**src/rtl/arm_mem_port_arbiter_pkg.sv**
```systemverilog
// Purpose: shared types and constants for the unified-memory port arbiter.
// Latency: n/a (types only).
// Backpressure: n/a (types only).
package arm_mem_pkg;

  typedef enum logic [1:0] {
    ARB_IDLE   = 2'd0,
    ARB_ACCESS = 2'd1,
    ARB_RESP   = 2'd2
  } arb_state_t;

  typedef enum logic {
    PORT_I = 1'b0,
    PORT_D = 1'b1
  } arb_port_t;

  // Word accesses only: any set bit under this mask is a misaligned address.
  localparam logic [1:0] ARB_ALIGN_MASK = 2'b11;

  function automatic logic arb_is_misaligned(input logic [1:0] addr_lsb);
    return (addr_lsb & ARB_ALIGN_MASK) != 2'b00;
  endfunction

endpackage

```
**src/rtl/arm_mem_port_arbiter_if.sv**
```systemverilog
// Purpose: request/response bundle for the fetch port, load/store port and memory.
// Latency: n/a (wires only).
// Backpressure: req held by requester until its one-cycle ack.
// Modports: slave = arbiter view (takes requests, drives memory);
//           master = requester/memory view (drives requests and read data).
interface arm_mem_port_arbiter_if #(
  parameter int BusWidth = 32
);

  // Instruction fetch port
  logic                i_I_Req;
  logic [BusWidth-1:0] i_I_Address;
  logic [BusWidth-1:0] o_I_ReadData;
  logic                o_I_Ack;
  logic                o_I_Err;

  // Load/store port
  logic                i_D_Req;
  logic                i_D_WriteEnable;
  logic [BusWidth-1:0] i_D_Address;
  logic [BusWidth-1:0] i_D_WriteData;
  logic [BusWidth-1:0] o_D_ReadData;
  logic                o_D_Ack;
  logic                o_D_Err;

  // Memory side
  logic [BusWidth-1:0] o_MemAddress;
  logic [BusWidth-1:0] o_MemWriteData;
  logic                o_MemWriteEnable;
  logic [BusWidth-1:0] i_MemReadData;

  logic                o_Busy;

  modport slave (
    input  i_I_Req, i_I_Address,
    output o_I_ReadData, o_I_Ack, o_I_Err,
    input  i_D_Req, i_D_WriteEnable, i_D_Address, i_D_WriteData,
    output o_D_ReadData, o_D_Ack, o_D_Err,
    output o_MemAddress, o_MemWriteData, o_MemWriteEnable,
    input  i_MemReadData,
    output o_Busy
  );

  modport master (
    output i_I_Req, i_I_Address,
    input  o_I_ReadData, o_I_Ack, o_I_Err,
    output i_D_Req, i_D_WriteEnable, i_D_Address, i_D_WriteData,
    input  o_D_ReadData, o_D_Ack, o_D_Err,
    input  o_MemAddress, o_MemWriteData, o_MemWriteEnable,
    output i_MemReadData,
    input  o_Busy
  );

endinterface

```
**src/rtl/arm_mem_port_arbiter_prio_select.sv**
```systemverilog
// Purpose: fixed-priority (D over I) winner select with a fetch starvation counter.
// Latency: grant is combinational; counter updates on the sampling edge.
// Backpressure: none; losing requester simply keeps its req high.
// Ports: i_CLK, i_RESET, req_i, req_d, sample_en -> o_grant_vld, o_grant_port.
module arm_mem_prio_select
  import arm_mem_pkg::*;
#(
  parameter int StarveLimit = 4
) (
  input  logic      i_CLK,
  input  logic      i_RESET,
  input  logic      req_i,
  input  logic      req_d,
  input  logic      sample_en,
  output logic      o_grant_vld,
  output arb_port_t o_grant_port
);

  localparam int                CntW   = $clog2(StarveLimit + 1);
  localparam logic [CntW-1:0] CntMax = CntW'(StarveLimit);

  logic [CntW-1:0] r_starve_cnt;
  logic            w_starved;

  assign w_starved = (r_starve_cnt == CntMax);

  always_comb begin
    o_grant_vld  = req_i | req_d;
    o_grant_port = PORT_D;
    // Fetch wins when alone, or when D has beaten a waiting fetch StarveLimit times.
    if (req_i && (!req_d || w_starved)) begin
      o_grant_port = PORT_I;
    end
  end

  always_ff @(posedge i_CLK or posedge i_RESET) begin
    if (i_RESET) begin
      r_starve_cnt <= '0;
    end else if (sample_en && o_grant_vld) begin
      if (o_grant_port == PORT_I) begin
        r_starve_cnt <= '0;
      end else if (req_i && !w_starved) begin
        r_starve_cnt <= r_starve_cnt + 1'b1;
      end
    end
  end

endmodule

```
**src/rtl/arm_mem_port_arbiter.sv**
```systemverilog
// Purpose: shares one unified memory between fetch (I) and load/store (D) requesters.
// Latency: req sampled in IDLE cycle N -> ack in cycle N+2; one access per 3 cycles.
// Backpressure: requests sampled only in IDLE; a loser holds req until served.
// Ports: i_CLK, i_RESET (async, active-high), bus (slave modport: I/D request
//        ports, memory address/wdata/we/rdata, busy).
module arm_mem_port_arbiter
  import arm_mem_pkg::*;
#(
  parameter int BusWidth    = 32,
  parameter int StarveLimit = 4
) (
  input  logic                 i_CLK,
  input  logic                 i_RESET,
  arm_mem_port_arbiter_if.slave bus
);

  arb_state_t          r_state;
  arb_state_t          w_next_state;
  arb_port_t           r_winner;
  logic [BusWidth-1:0] r_addr;
  logic [BusWidth-1:0] r_wdata;
  logic                r_we;
  logic                r_misalign;
  logic [BusWidth-1:0] r_i_rdata;
  logic [BusWidth-1:0] r_d_rdata;

  logic                w_sample_en;
  logic                w_grant_vld;
  arb_port_t           w_grant_port;
  logic [BusWidth-1:0] w_sel_addr;

  assign w_sample_en = (r_state == ARB_IDLE);
  assign w_sel_addr  = (w_grant_port == PORT_D) ? bus.i_D_Address : bus.i_I_Address;

  arm_mem_prio_select #(
    .StarveLimit (StarveLimit)
  ) u_prio_select (
    .i_CLK        (i_CLK),
    .i_RESET      (i_RESET),
    .req_i        (bus.i_I_Req),
    .req_d        (bus.i_D_Req),
    .sample_en    (w_sample_en),
    .o_grant_vld  (w_grant_vld),
    .o_grant_port (w_grant_port)
  );

  // State register
  always_ff @(posedge i_CLK or posedge i_RESET) begin
    if (i_RESET) begin
      r_state <= ARB_IDLE;
    end else begin
      r_state <= w_next_state;
    end
  end

  // Next state and outputs. Acks/errs/we decode straight from the state so an
  // async reset kills them in the same cycle.
  always_comb begin
    w_next_state         = r_state;
    bus.o_MemWriteEnable = 1'b0;
    bus.o_I_Ack          = 1'b0;
    bus.o_I_Err          = 1'b0;
    bus.o_D_Ack          = 1'b0;
    bus.o_D_Err          = 1'b0;
    case (r_state)
      ARB_IDLE: begin
        if (w_grant_vld) begin
          w_next_state = ARB_ACCESS;
        end
      end
      ARB_ACCESS: begin
        bus.o_MemWriteEnable = r_we & ~r_misalign;
        w_next_state         = ARB_RESP;
      end
      ARB_RESP: begin
        bus.o_I_Ack  = (r_winner == PORT_I);
        bus.o_I_Err  = (r_winner == PORT_I) & r_misalign;
        bus.o_D_Ack  = (r_winner == PORT_D);
        bus.o_D_Err  = (r_winner == PORT_D) & r_misalign;
        w_next_state = ARB_IDLE;
      end
      default: begin
        w_next_state = ARB_IDLE;
      end
    endcase
  end

  // Request latch, taken only on the IDLE sampling edge.
  always_ff @(posedge i_CLK or posedge i_RESET) begin
    if (i_RESET) begin
      r_winner   <= PORT_I;
      r_addr     <= '0;
      r_wdata    <= '0;
      r_we       <= 1'b0;
      r_misalign <= 1'b0;
    end else if (w_sample_en && w_grant_vld) begin
      r_winner   <= w_grant_port;
      r_addr     <= w_sel_addr;
      r_misalign <= arb_is_misaligned(w_sel_addr[1:0]);
      if (w_grant_port == PORT_D) begin
        r_wdata <= bus.i_D_WriteData;
        r_we    <= bus.i_D_WriteEnable;
      end else begin
        // Fetch never writes; r_wdata keeps its last value on the memory bus.
        r_we    <= 1'b0;
      end
    end
  end

  // Read capture: only the winner's register moves, and only during ACCESS.
  // A store also captures (the pre-write memory word).
  always_ff @(posedge i_CLK or posedge i_RESET) begin
    if (i_RESET) begin
      r_i_rdata <= '0;
      r_d_rdata <= '0;
    end else if (r_state == ARB_ACCESS) begin
      if (r_winner == PORT_I) begin
        r_i_rdata <= r_misalign ? '0 : bus.i_MemReadData;
      end else begin
        r_d_rdata <= r_misalign ? '0 : bus.i_MemReadData;
      end
    end
  end

  assign bus.o_MemAddress   = r_addr;
  assign bus.o_MemWriteData = r_wdata;
  assign bus.o_I_ReadData   = r_i_rdata;
  assign bus.o_D_ReadData   = r_d_rdata;
  assign bus.o_Busy         = (r_state != ARB_IDLE);

endmodule

```
**src/flat_wrapper.sv**
```systemverilog
// flat-port wrapper written by rule: the top's interface ports become plain ports
module arm_mem_port_arbiter_flat import arm_mem_pkg::*;
#(
  parameter int BusWidth    = 32,
  parameter int StarveLimit = 4
)
  (i_CLK, i_RESET, bus_i_I_Req, bus_i_I_Address, bus_o_I_ReadData, bus_o_I_Ack, bus_o_I_Err, bus_i_D_Req, bus_i_D_WriteEnable, bus_i_D_Address, bus_i_D_WriteData, bus_o_D_ReadData, bus_o_D_Ack, bus_o_D_Err, bus_o_MemAddress, bus_o_MemWriteData, bus_o_MemWriteEnable, bus_i_MemReadData, bus_o_Busy);
  arm_mem_port_arbiter_if #(.BusWidth(BusWidth)) bus_i ();
  input  logic i_CLK;
  input  logic i_RESET;
  input wire logic [$bits(bus_i.i_I_Req)-1:0] bus_i_I_Req;
  input wire logic [$bits(bus_i.i_I_Address)-1:0] bus_i_I_Address;
  output wire logic [$bits(bus_i.o_I_ReadData)-1:0] bus_o_I_ReadData;
  output wire logic [$bits(bus_i.o_I_Ack)-1:0] bus_o_I_Ack;
  output wire logic [$bits(bus_i.o_I_Err)-1:0] bus_o_I_Err;
  input wire logic [$bits(bus_i.i_D_Req)-1:0] bus_i_D_Req;
  input wire logic [$bits(bus_i.i_D_WriteEnable)-1:0] bus_i_D_WriteEnable;
  input wire logic [$bits(bus_i.i_D_Address)-1:0] bus_i_D_Address;
  input wire logic [$bits(bus_i.i_D_WriteData)-1:0] bus_i_D_WriteData;
  output wire logic [$bits(bus_i.o_D_ReadData)-1:0] bus_o_D_ReadData;
  output wire logic [$bits(bus_i.o_D_Ack)-1:0] bus_o_D_Ack;
  output wire logic [$bits(bus_i.o_D_Err)-1:0] bus_o_D_Err;
  output wire logic [$bits(bus_i.o_MemAddress)-1:0] bus_o_MemAddress;
  output wire logic [$bits(bus_i.o_MemWriteData)-1:0] bus_o_MemWriteData;
  output wire logic [$bits(bus_i.o_MemWriteEnable)-1:0] bus_o_MemWriteEnable;
  input wire logic [$bits(bus_i.i_MemReadData)-1:0] bus_i_MemReadData;
  output wire logic [$bits(bus_i.o_Busy)-1:0] bus_o_Busy;
  assign bus_i.i_I_Req = bus_i_I_Req;
  assign bus_i.i_I_Address = bus_i_I_Address;
  assign bus_o_I_ReadData = bus_i.o_I_ReadData;
  assign bus_o_I_Ack = bus_i.o_I_Ack;
  assign bus_o_I_Err = bus_i.o_I_Err;
  assign bus_i.i_D_Req = bus_i_D_Req;
  assign bus_i.i_D_WriteEnable = bus_i_D_WriteEnable;
  assign bus_i.i_D_Address = bus_i_D_Address;
  assign bus_i.i_D_WriteData = bus_i_D_WriteData;
  assign bus_o_D_ReadData = bus_i.o_D_ReadData;
  assign bus_o_D_Ack = bus_i.o_D_Ack;
  assign bus_o_D_Err = bus_i.o_D_Err;
  assign bus_o_MemAddress = bus_i.o_MemAddress;
  assign bus_o_MemWriteData = bus_i.o_MemWriteData;
  assign bus_o_MemWriteEnable = bus_i.o_MemWriteEnable;
  assign bus_i.i_MemReadData = bus_i_MemReadData;
  assign bus_o_Busy = bus_i.o_Busy;
  arm_mem_port_arbiter #(.BusWidth(BusWidth), .StarveLimit(StarveLimit)) u_core (.i_CLK(i_CLK), .i_RESET(i_RESET), .bus(bus_i));
endmodule
```
**config.mk**
```make
export PLATFORM = ihp-sg13g2
export DESIGN_NAME = arm_mem_port_arbiter_flat
export DESIGN_NICKNAME = d
export VERILOG_FILES = /design/src/rtl/arm_mem_port_arbiter_pkg.sv /design/src/rtl/arm_mem_port_arbiter_if.sv /design/src/rtl/arm_mem_port_arbiter_prio_select.sv /design/src/rtl/arm_mem_port_arbiter.sv /design/src/flat_wrapper.sv
export SDC_FILE = /design/constraint.sdc
export NUM_CORES = 1
export LEC_CHECK = 0
export ABC_CLOCK_PERIOD_IN_PS = 3600
export BUFFER_PORTS_ARGS = -buffer_cell sg13g2_buf_2
export CAP_MARGIN = 5
export CORE_ASPECT_RATIO = 0.7
export CORE_MARGIN = 24
export CORE_UTILIZATION = 35
export CTS_CLUSTER_SIZE = 8
export DETAILED_ROUTE_END_ITERATION = 10
export GPL_TIMING_DRIVEN = 0
export HOLD_SLACK_MARGIN = 0.03
export PLACE_DENSITY_LB_ADDON = 0.3
export SLEW_MARGIN = 0
export SYNTH_ARGS = -nofsm -noshare
export SYNTH_HDL_FRONTEND = slang
export SYNTH_HIERARCHICAL = 1
export SYNTH_SLANG_ARGS = --single-unit
export TNS_END_PERCENT = 1
```
**constraint.sdc**
```tcl
create_clock -name i_CLK -period 3.6 [get_ports i_CLK]
set_input_delay 0.36 -clock i_CLK [delete_from_list [all_inputs] [get_ports i_CLK]]
set_output_delay 0.36 -clock i_CLK [all_outputs]
set_load 0.005 [all_outputs]
```
# --- Yosys cells after proc, flatten, opt, wreduce, memory -nomap -nowiden ---
# Index checks and enable logic that the tools add are counted.
totals:
  reg_bits: 136
  input_bits: 133
  out_inout_bits: 134
  elab_cells: 48
classes:
  add_sub_neg: 1
  eq_ne: 4
  muxes: 13
  bitwise: 7
  n_reduce_logical: 14
ops:
  columns: ["cell", "n"]
  rows:
  - ["32-bit two-way mux", 2]
  - ["2-bit AND reduction", 4]
  - ["1-bit two-way mux", 7]
  - ["3-bit two-way mux", 2]
  - ["2-bit nonzero test", 3]
  - ["2-bit case mux with 2 select lines", 1]
  - ["3-bit by 1-bit adder with 3-bit output (second input constant)", 1]
  - ["1-bit AND", 3]
  - ["3-bit == test (second input constant)", 1]
  - ["1-bit logical AND", 3]
  - ["1-bit NOT", 3]
  - ["2-bit by 1-bit == test with 1-bit output (second input constant)", 1]
  - ["2-bit == test (second input constant)", 1]
  - ["1-bit logical NOT", 2]
  - ["2-bit logical NOT", 1]
  - ["2-bit two-way mux", 1]
  - ["2-bit inequality test (second input constant)", 1]
  - ["1-bit logical OR", 1]
  - ["1-bit bitwise OR", 1]

# --- Longest topological paths before layout ---
# Gate-level depths: netlist of run 1.
logic_depth:
  word_depth: 5
  depth_mapped: 8

# --- Modules after synthesis ---
# Netlist of run 1, hierarchy kept.
modules_own_cells:
  columns: ["module", "instances", "cells_per_inst", "area_per_inst_um2"]
  rows:
  - ["arm_mem_port_arbiter", 1, 369, 10387.4]
  - ["arm_mem_prio_select", 1, 23, 335.6]

# --- Least setup slack after synthesis of run 1 ---
# No wires, ideal clock.
synth_path:
  path_type: "input -> register"
  startpoint: "input port bus_i_D_Req"
  endpoint: "register u_core.r_wdata[10], in the netlist u_core/bus.o_MemWriteData[10]"
  setup_ps: 122
  arrival_time_ps: 982
  required_ps: 3478
  setup_slack_ps: 2497
  path_stages: 7
  path_buffers: 3
  cell_sequence: "o21ai_1 nand2_1 buf_2 and3_1 buf_8 buf_16 mux2_1"
synth_via:
  elab_chain_len: 5
synth_lines:
  columns: ["element", "line_no", "rtl"]
  rows:
  - ["from (decl)", "flat_wrapper.sv:16", "input wire logic [$bits(bus_i.i_D_Req)-1:0] bus_i_D_Req;"]
  - ["1-bit logical NOT", "arm_mem_port_arbiter_prio_select.sv:31", "if (req_i && (!req_d || w_starved)) begin"]
  - ["1-bit logical OR", "arm_mem_port_arbiter_prio_select.sv:31", null]
  - ["1-bit logical AND", "arm_mem_port_arbiter_prio_select.sv:31", null]
  - ["1-bit NOT (no line)", null, null]
  - ["2-bit AND reduction (no line) *", null, null]
  - ["to (signal assigned)", "arm_mem_port_arbiter.sv:101", "r_wdata <= bus.i_D_WriteData;"]
  - ["to (decl)", "arm_mem_port_arbiter.sv:21", "logic [BusWidth-1:0] r_wdata;"]
# Every way passes the cells marked *; elsewhere a longest branch is shown, timed or not.
# A chain may end at the register's enable or synchronous reset.

# --- Worst setup path after layout of run 1 ---
layout_path:
  startpoint: "register u_core.r_misalign"
  endpoint: "output port bus_o_I_Err"
layout_via:
  elab_chain_len: 2
layout_lines:
  columns: ["element", "line_no", "rtl"]
  rows:
  - ["from (decl)", "arm_mem_port_arbiter.sv:23", "logic r_misalign;"]
  - ["from (signal assigned)", "arm_mem_port_arbiter.sv:99", "r_misalign <= arb_is_misaligned(w_sel_addr[1:0]);"]
  - ["1-bit AND", "arm_mem_port_arbiter.sv:77", "bus.o_I_Err = (r_winner == PORT_I) & r_misalign;"]
  - ["1-bit two-way mux", "arm_mem_port_arbiter.sv:65", "case (r_state)"]
  - ["to (decl)", "flat_wrapper.sv:15", "output wire logic [$bits(bus_i.o_I_Err)-1:0] bus_o_I_Err;"]
# Every way passes these cells.

==> out/qor.txt, run 1 <==
slew of the pin with the lowest slew margin = 0.298 ns
Max Fclk = 0.582 GHz
number of clock sinks = 136
Starting DRT DRC Count = 116
first-pass GRT wire length = 40.1 mm
Post-Place Worst Slack = 1.97 ns
clock skew = 0.00573 ns
Final Critical Period = 1.72 ns
Skew-Pair Late Insertion Delay = 0.37 ns
GRT Overall Usage = 7.34%
CTS resizes = 0
CTS tree = done
worst path cell trace = buf_2 -> buf_1 -> buf_2 -> buf_1 -> and2_1 -> buf_2
hold buffers post-CTS = 0
RSZ-0062 raised after global routing = no
most used cell, CP = buf_2
cts bufs inserted = 49
initial antenna violation count = 0
PD cells = 456 nW/µm²
H-Tree Depth = 5
fin nets = 885
first-pass iteration count of the detailed router = 4
critical path class = flip-flop to output port
Post-CTS Setup Repair Bufs = 0
fraction of layout cells with a size suffix above 1 = 45.4%
crit path DAT = 1.36 ns
final worst setup slack = 1.88 ns
Slowest-stage cell, CP = buf_1
Final Wtd Congestion = 0.592
Initial Utilization = 35.8%
Critical R2R Capture = u_core/bus.o_MemWriteData[17]$_DFFE_PP0P_
io pins = 267
die area = 50,000 µm²
number of max-cap violations = 0
Synth Register Bits = 136
WL per Instance = 36.6 µm
R2R depth = 9
critical path endpoint category = output port
Detail Route Antenna Nets = 0
Vias = 4,235
Yosys top cell area share = 62.1%
Top Layer Used = Metal4
worst hold path type = input pin to flip-flop
Synth area leaders = dfrbpq_1, mux2_1, nor2b_1, buf_8, buf_16
worst reg2reg path startpoint = u_core/u_prio_select/r_starve_cnt[1]$_DFFE_PP0P_
Yosys cell types = 27
Max stage delay on crit path = 0.20 ns
Synth-to-Final Area Change = 39.8%
Die W = 257 µm
Final period util = 47.8%
maximum vdd drop = 3580 µV
sequential-to-total area share from yosys stat = 62.1%
wl on Metal2 = 15.3 mm
CTS Buffer Depth = 3
Finished Core Util = 50.0%
total power = 0.00683 W
core box area = 30,000 µm²
slew margin rel. = 88.1%
CTS root buf = buf_8
Worst setup SP type = flip-flop
top-count cell post-synth = mux2_1
setup TNS = 0 ns
Avg Cell Area, Syn = 27.4 µm²
Pleak = 1070 nW
worst hold path cell count = 2
Mapped Nets = 525
Final Hold Vio Count = 0
pin count of the biggest net entering global routing = 17
violated checks = max-fanout violations
hold path endpoint = u_core/bus.o_MemWriteData[11]$_DFFE_PP0P_
Synth Instances = 392
clock-pin transition on the worst setup and hold timing paths = 0.02 ns
Detailed Route WL = 27.8 mm
commonest cells in the netlist = mux2_1, dfrbpq_1, nor2b_1
Port Buffers = 266
ys flop type = dfrbpq_1
final max-slew violation count = 0
vias in the first global route = 4,853
Critical Path RT = 3.24 ns
# Taps = 0
Register-to-Register Setup Slack = 2.19 ns
Crit Path Max Fanout = 8
Detail Route Metal4 WL = 165 µm
max-fanout violation count = 1
hold slack = 0.184 ns
Yosys Warn Count = 5
Ant. Diodes = 0
vias per cell = 5.59
row count = 38
Remaining Overflow, GRT = 0
Die H = 194 µm
Syn Std Cell Area = 10,700 µm²
final setup fails = 0
hpwl dp = 23.0 mm
outcome = finished, violations left
post-synth top area cell = dfrbpq_1
CP Launch Point = u_core/r_misalign$_DFFE_PP0P_
hold_sp = bus_i_D_WriteData[11]
Metal3 routed WL = 12.3 mm
DRC viols = 0
-- worst max-delay path by stage --
stage | endpoint | slack [ns]
2_1_floorplan | u_core/bus.o_D_ReadData[0]$_DFFE_PP0P_ | 0.76
3_3_place_gp | u_core/bus.o_I_ReadData[3]$_DFFE_PP0P_ | -0.08
3_5_place_dp | u_core/bus.o_MemAddress[10]$_DFFE_PP0P_ | 1.97
4_1_cts | bus_o_I_Err | 1.78
5_1_grt | bus_o_I_Err | 1.67
6_report | bus_o_I_Err | 1.88
-- through the flow --
stage,instances,instance area [µm²]
after global routing,758,15000
final,758,15000
after floorplan,392,10700
after global placement,658,13100
after CTS,758,15000
after detailed placement,701,13400
-- power by group --
group          switching [W]  internal (W)
Clock               0.000540       0.00132
Sequential          0.000220       0.00295
Combinational       0.000692       0.00111
-- cell type report --
cell class | count | area [µm²]
clock inverters | 8 | 43.5
flip-flops and latches | 136 | 6660
inverters | 6 | 38.1
plain buffers | 22 | 459
multi-input cells | 228 | 3560
repair buffers | 309 | 2730
fillers | 1656 | 15000
clock buffers | 49 | 1500
-- cell usage in the layout, fill, tap and decap left out, types with 3 or more instances in the layout --
master	count
buf_2	274
dfrbpq_1	136
buf_16	19
o21ai_1	3
inv_1	13
buf_8	43
buf_1	43
mux2_1	159
nand2_1	5
and2_1	4
nor2b_1	36
-- critical path, delay by kind of cell, from the launching register on --
family / cells / cell delay [ns]
flops: 1 / 0.17
simple gates: 1 / 0.13
buf+inv: 5 / 0.69
-- flip-flops by register name, summed over array words and instances (netlist names) --
name	count
u_core/u_prio_select/r_starve_cnt	3
u_core/r_winner	1
u_core/bus.o_D_ReadData	32
u_core/bus.o_MemAddress	32
u_core/bus.o_I_ReadData	32
u_core/r_misalign	1
u_core/r_state	2
u_core/r_we	1
u_core/bus.o_MemWriteData	32
-- layer usage --
layer / up-vias / GRT usage, %
Metal5: - / 0
Metal4: 0 / 0
Metal1: 2222 / -
Metal2: 1980 / 17.9
Metal3: 33 / 12.0
-- cells by family (layout without fill, tap and decap cells) --
| kind of cell | Yosys count | after routing | synth area share (%) |
|---|---|---|---|
| muxes | 161 | 161 | 27.3 |
| DFF | 136 | 136 | 62.1 |
| and+or+nand+nor | 60 | 60 | 5.28 |
| buffers and inverters | 28 | 394 | 4.64 |
| AOI/OAI and AO/OA | 7 | 7 | 0.676 |
No activity file was read; power rests on OpenSTA's default activity.
==> run 2, diff against run 1 <==
- ABC_AREA: not set -> 1
- ABC_CLOCK_PERIOD_IN_PS: 3600 -> 1390
- clock period: 3.6 -> 1.39 ns (I/O delays scaled with it)
==> out/qor.txt, run 2 <==
commonest cells in the netlist = nand2_1, dfrbpq_1, o21ai_1
multiplexer area fraction after synthesis = 0% (-27 points)
hpwl dp = 25.1 mm (+8.8%)
most frequent cells in the layout = buf_2, nand2_1, dfrbpq_1, dlygate4sd3_1, o21ai_1
Simple-Gate Fraction of Synth Area = 21.3% (+16 points)
Initial Utilization = 36.5% (+0.72 points)
sequential-to-total area share from yosys stat = 63.0% (+0.85 points)
Syn Std Cell Area = 10,600 µm² (-1.4%)
Crit Path Max Fanout = 8 (unchanged)
max-fanout violation count = 1 (unchanged)
commonest non-fill, non-tap cell in the layout = buf_2
CTS root buf = buf_8
largest family of logic cells by synthesized area = simple AND/OR/NAND/NOR gates
Synth-to-Final Area Change = 61.0%
vias per cell = 5.44 (-2.6%)
die area = 49,500 µm² (-1.1%)
violated checks = max-fanout violations
Final period util = 93.8%
Synth Instances = 616 (+57%)
final non-filler cell total = 1,119 (+48%)
Worst setup SP type = flip-flop
RSZ-0062 raised after global routing = no
final max-slew violation count = 0 (unchanged)
fraction of layout cells with a size suffix above 1 = 33.5% (-12 points)
pin count of the biggest net entering global routing = 17 (unchanged)
post-synth top area cell = dfrbpq_1
Avg Cell Area, Syn = 17.2 µm² (-37%)
first-pass iteration count of the detailed router = 5 (+1)
Final Critical Period = 1.30 ns
slew margin rel. = 90.2% (+2.0 points)
Port Buffers = 266 (unchanged)
Inst Count DP = 941 (+34%)
CTS tree = done
Yosys Warn Count = 5 (unchanged)
Mapped Nets = 749 (+43%)
critical path endpoint category = output port
Yosys top cell area share = 63.0% (+0.85 points)
Detailed Route WL = 33.5 mm (+21%)
top-count cell post-synth = nand2_1
final setup fails = 0 (unchanged)
ys flop type = dfrbpq_1
fin nets = 1,246 (+41%)
post-synthesis xor/xnor area fraction = 0.137% (+0.14 points)
clock-pin transition on the worst setup and hold timing paths = 0.03 ns (about the same)
Detail Route Antenna Nets = 0 (unchanged)
Post-Place Worst Slack = -0.150 ns (-2.12 ns)
DP Area = 13,400 µm² (-0.18%)
Final Wtd Congestion = 0.580 (-2.0%)
number of clock sinks = 136 (unchanged)
WL per Instance = 29.9 µm (-18%)
Skew-Pair Late Insertion Delay = 0.36 ns (about the same)
DRC viols = 0 (unchanged)
H-Tree Depth = 5 (unchanged)
# Taps = 0 (unchanged)
Metal3 routed WL = 14.4 mm (+18%)
first-pass GRT wire length = 48.7 mm (+22%)
# fillers = 1,500 (-9.4%)
CTS Buffer Depth = 3 (unchanged)
Critical Path RT = 1.25 ns (-1.99 ns)
final worst setup slack = 0.0860 ns (-1.79 ns)
Vias = 6,087 (+44%)
Ant. Diodes = 0 (unchanged)
hold slack = 0.0527 ns (-0.131 ns)
sequential cell area = 6660 µm² (about the same)
number of max-cap violations = 0 (unchanged)
clock skew = 0.00786 ns (+0.00212 ns)
Final Hold Vio Count = 0 (unchanged)
Multi-input gate area = 3440 µm² (-3.6%)
Yosys cell types = 23 (-15%)
Finished Core Util = 58.7% (+8.7 points)
Max Fclk = 0.767 GHz
GRT Overall Usage = 8.85% (+1.5 points)
wl on Metal2 = 18.3 mm (+20%)
Starting DRT DRC Count = 375 (+220%)
fin area = 17,000 µm² (+14%)
worst hold path type = input pin to flip-flop
slew of the pin with the lowest slew margin = 0.247 ns (-0.0508 ns)
Die W = 256 µm (-0.55%)
row count = 37 (-2.6%)
Synth area leaders = dfrbpq_1, nand2_1, o21ai_1, a21oi_1, nor2_1
complex-gate fraction of the synthesized area = 11.0% (+10 points)
cts bufs inserted = 49 (unchanged)
Detail Route Metal4 WL = 752 µm (+360%)
vias in the first global route = 6,367 (+31%)
Die H = 193 µm (-0.51%)
critical path class = flip-flop to output port
PD cells = 1060 nW/µm² (+130%)
Pleak = 910 nW (-15%)
Synth Register Bits = 136 (unchanged)
crit path DAT = 1.17 ns (-0.19 ns)
initial antenna violation count = 0 (unchanged)
Remaining Overflow, GRT = 0 (unchanged)
outcome = finished, violations left
io pins = 267 (unchanged)
core box area = 29,000 µm² (-3.3%)
maximum vdd drop = 53,300 µV (+1400%)
run 2: cell count changes in the layout (fill, tap and decap cells not counted), moves of 31 or more:
cell	delta
a21oi_1	+62
dlygate4sd3_1	+119
nor2b_1	-31
o21ai_1	+62
nand2_1	+169
mux2_1	-159
nor2_1	+64
run 2: metrics by stage:
step | total power [W] | TNS (ns)
2_1_floorplan | 0.0103 | 0
3_3_place_gp | 0.0127 | 0
3_5_place_dp | 0.0130 | -3.83
4_1_cts | 0.0181 | 0
5_1_grt | 0.0190 | 0
6_report | 0.0181 | 0
run 2: power by group:
group,internal (W),switching [W]
combinational,0.00225,0.00252
sequential,0.00785,0.000606
clock,0.00342,0.00145
total,0.0135,0.00457
run 2: routing by layer:
layer   up-vias  global-route usage [%]  share of wire [%]
Metal5        -                       0              0.021
Metal4        2                       0                2.2
Metal3      133                    13.7                 43
Metal2     2872                    22.7                 55
Metal1     3080                       -                  -
run 2: final cells by class:
cell class	count	share of cell area [%]
clock buffers	49	8.83
multi-input cells	422	20.2
inverters	21	0.703
plain buffers	37	2.20
repair buffers	446	28.7
clock inverters	8	0.256
flip-flops and latches	136	39.1
run 2: cells by family after synthesis:
| kind of cell | count (synthesis) |
|---|---|
| simple gates | 293 |
| xor+xnor | 1 |
| buf+inv | 58 |
| compound gates | 128 |
| flops | 136 |
run 2: critical path, stage by stage (launching register included):
cell      delay, ns
dfrbpq_1       0.17
buf_4          0.09
inv_1          0.05
buf_2          0.11
buf_8          0.10
buf_4          0.10
and3_1         0.12
buf_2          0.09
run 2: path summary, 6_finish.rpt:
check / slack, ns / endpoint / start / cells past startpoint
setup reg to reg: 0.12 / u_core/bus.o_MemAddress[18]$_DFFE_PP0P_ / u_core/u_prio_select/r_starve_cnt[1]$_DFFE_PP0P_ / 10
hold / removal: 0.05 / u_core/bus.o_MemAddress[0]$_DFFE_PP0P_ / bus_i_I_Address[0] / 5
hold reg to reg: 0.28 / u_core/bus.o_D_ReadData[8]$_DFFE_PP0P_ / u_core/bus.o_D_ReadData[8]$_DFFE_PP0P_ / 2
min in group asynchronous: 0.43 / u_core/u_prio_select/r_starve_cnt[2]$_DFFE_PP0P_ / i_RESET / 3
setup / recovery: 0.09 / bus_o_MemWriteEnable / u_core/r_misalign$_DFFE_PP0P_ / 7
max in group asynchronous: 0.17 / u_core/bus.o_MemAddress[27]$_DFFE_PP0P_ / i_RESET / 7
run 2: timing repair:
action / 4_1_cts / 5_1_grt
cloned: 0 / 0
pin swaps: 1 / 1
setup buffers: 2 / 0
hold buffers: 118 / 1
hold endpoints to repair: 124 / 1
gates resized for setup: 8 / 22
setup endpoints to repair: 55 / 65
==> run 3, diff against run 2 <==
- ABC_AREA: 1 -> not set
==> out/qor.txt, run 3 (synthesized netlist as in run 1, its figures left out) <==
Detail Route Metal4 WL = 156 µm (-79%)
initial antenna violation count = 0 (unchanged)
row count = 38 (+2.7%)
CTS root buf = buf_8
Final period util = 93.3% (-0.50 points)
Detail Route Antenna Nets = 0 (unchanged)
crit path DAT = 1.54 ns (+0.37 ns)
Skew-Pair Late Insertion Delay = 0.36 ns (about the same)
DP Area = 13,500 µm² (+0.22%)
Remaining Overflow, GRT = 0 (unchanged)
DRC viols = 0 (unchanged)
clock-pin transition on the worst setup and hold timing paths = 0.02 ns (about the same)
GRT Overall Usage = 7.53% (-1.3 points)
core box area = 30,000 µm² (+3.4%)
most frequent cells in the layout = buf_2, mux2_1, dfrbpq_1, dlygate4sd3_1, buf_8
Metal3 routed WL = 12.5 mm (-13%)
Die H = 194 µm (+0.51%)
number of max-cap violations = 0 (unchanged)
final non-filler cell total = 827 (-26%)
Synth-to-Final Area Change = 50.9%
Register-to-Register Setup Slack = 0.09 ns (-0.03 ns)
Crit Path Max Fanout = 8 (unchanged)
final setup fails = 0 (unchanged)
io pins = 267 (unchanged)
Initial Utilization = 35.8% (-0.72 points)
wl on Metal2 = 16.1 mm (-12%)
number of clock sinks = 136 (unchanged)
CTS tree = done
worst hold path type = input pin to asynchronous set/reset pin
pin count of the biggest net entering global routing = 17 (unchanged)
fin nets = 954 (-23%)
Detailed Route WL = 28.7 mm (-14%)
Pleak = 1030 nW (+13%)
critical path endpoint category = flip-flop
Final Wtd Congestion = 0.592 (+2.1%)
critical path class = flip-flop to flip-flop
CTS Buffer Depth = 3 (unchanged)
Worst setup SP type = flip-flop
WL per Instance = 34.8 µm (+16%)
Top Layer Used = Metal4
vias in the first global route = 5,103 (-20%)
Post-Place Worst Slack = -0.0479 ns (+0.102 ns)
hpwl dp = 22.7 mm (-9.4%)
Finished Core Util = 54.0% (-4.8 points)
first-pass GRT wire length = 41.7 mm (-14%)
cts bufs inserted = 49 (unchanged)
# Taps = 0 (unchanged)
final worst setup slack = 0.0929 ns (+0.00697 ns)
fin area = 16,200 µm² (-5.0%)
Vias = 4,523 (-26%)
Inst Count DP = 701 (-26%)
Post-CTS Setup Repair Bufs = 0 (-2)
Final Hold Vio Count = 0 (unchanged)
Final Critical Period = 1.30 ns (-0.00697 ns)
H-Tree Depth = 5 (unchanged)
maximum vdd drop = 35,000 µV (-34%)
fraction of layout cells with a size suffix above 1 = 42.8% (+9.3 points)
vias per cell = 5.47 (+0.54%)
slew margin rel. = 89.7% (-0.43 points)
clock skew = 0.00572 ns (-0.00214 ns)
final max-slew violation count = 0 (unchanged)
violated checks = max-fanout violations
commonest non-fill, non-tap cell in the layout = buf_2
Max Fclk = 0.771 GHz (+0.54%)
die area = 50,000 µm² (+1.1%)
Ant. Diodes = 0 (unchanged)
RSZ-0062 raised after global routing = no
slew of the pin with the lowest slew margin = 0.258 ns (+0.0109 ns)
Die W = 257 µm (+0.56%)
PD cells = 1110 nW/µm² (+4.3%)
# fillers = 1,530 (+2.0%)
Starting DRT DRC Count = 181 (-52%)
first-pass iteration count of the detailed router = 5 (unchanged)
outcome = finished, violations left
max-fanout violation count = 1 (unchanged)
Port Buffers = 266 (unchanged)
Critical Path RT = 1.63 ns (+0.38 ns)
-- run 3: cell types whose count changed in the layout (fill, tap and decap cells not counted), moves of 17 or more --
cell	previous run	this run
dlygate4sd3_1	119	69
a21oi_1	63	1
nand2_1	174	5
buf_1	51	34
o21ai_1	65	3
nor2_1	64	0
nor2b_1	5	36
nand2b_1	30	1
mux2_1	0	159
buf_2	302	278
-- run 3: final cells by class --
type                       instances  area [µm²]  share of cell area (%)
sequential                       136        6660                    41.2
timing repair buffer             378        3900                    24.1
multi-input combinational        228        3560                    22.0
clock buffer                      49        1500                    9.30
buffer                            22         459                    2.84
clock inverter                     8        43.5                   0.269
inverter                           6        43.5                   0.269
-- run 3: power breakdown --
| part | switching, W | internal [W] |
|---|---|---|
| logic | 0.00185 | 0.00304 |
| registers | 0.000575 | 0.00763 |
| clock network | 0.00142 | 0.00342 |
| total | 0.00384 | 0.0141 |
-- run 3: repair_timing --
item / in CTS / in global routing
endpoints found under the setup margin: 36 / 38
hold buffers: 67 / 2
endpoints found under the hold margin: 75 / 2
resized for setup: 8 / 7
-- run 3: worst max-delay path: stages, from the launching register on --
cell and delay [ns]:
dfrbpq_1 0.22, nand2b_1 0.11, o21ai_1 0.06, nand2_1 0.05, buf_2 0.12, and3_1 0.14, buf_8 0.11, buf_16 0.08
buf_4 0.11, mux2_1 0.18
-- run 3: worst paths after layout --
kind	depth (start not counted)	to	start
max	9	u_core/bus.o_MemWriteData[5]$_DFFE_PP0P_	u_core/u_prio_select/r_starve_cnt[1]$_DFFE_PP0P_
min	2	u_core/u_prio_select/r_starve_cnt[1]$_DFFE_PP0P_	i_RESET
max reg2reg	9	u_core/bus.o_MemWriteData[5]$_DFFE_PP0P_	u_core/u_prio_select/r_starve_cnt[1]$_DFFE_PP0P_
min reg2reg	1	u_core/bus.o_D_ReadData[25]$_DFFE_PP0P_	u_core/bus.o_D_ReadData[25]$_DFFE_PP0P_
max in group asynchronous	6	u_core/bus.o_MemAddress[3]$_DFFE_PP0P_	i_RESET
min in group i_CLK	3	u_core/bus.o_I_ReadData[16]$_DFFE_PP0P_	bus_i_MemReadData[16]
-- run 3: per-layer routing --
layer / vias to the layer above / global-route usage, %
Metal1: 2357 / -
Metal4: 0 / 0
Metal3: 38 / 12.2
Metal2: 2128 / 18.5
Metal5: - / 0
-- run 3: stage by stage --
step	power [W]	hold WS, ns	setup TNS, ns
floorplan	0.0108	0.243	0
global placement	0.0128	0.307	0
detailed placement	0.0130	0.309	-0.572
CTS	0.0181	0.0311	-0.000160
global route	0.0187	0.0301	0
finish	0.0179	0.0532	0
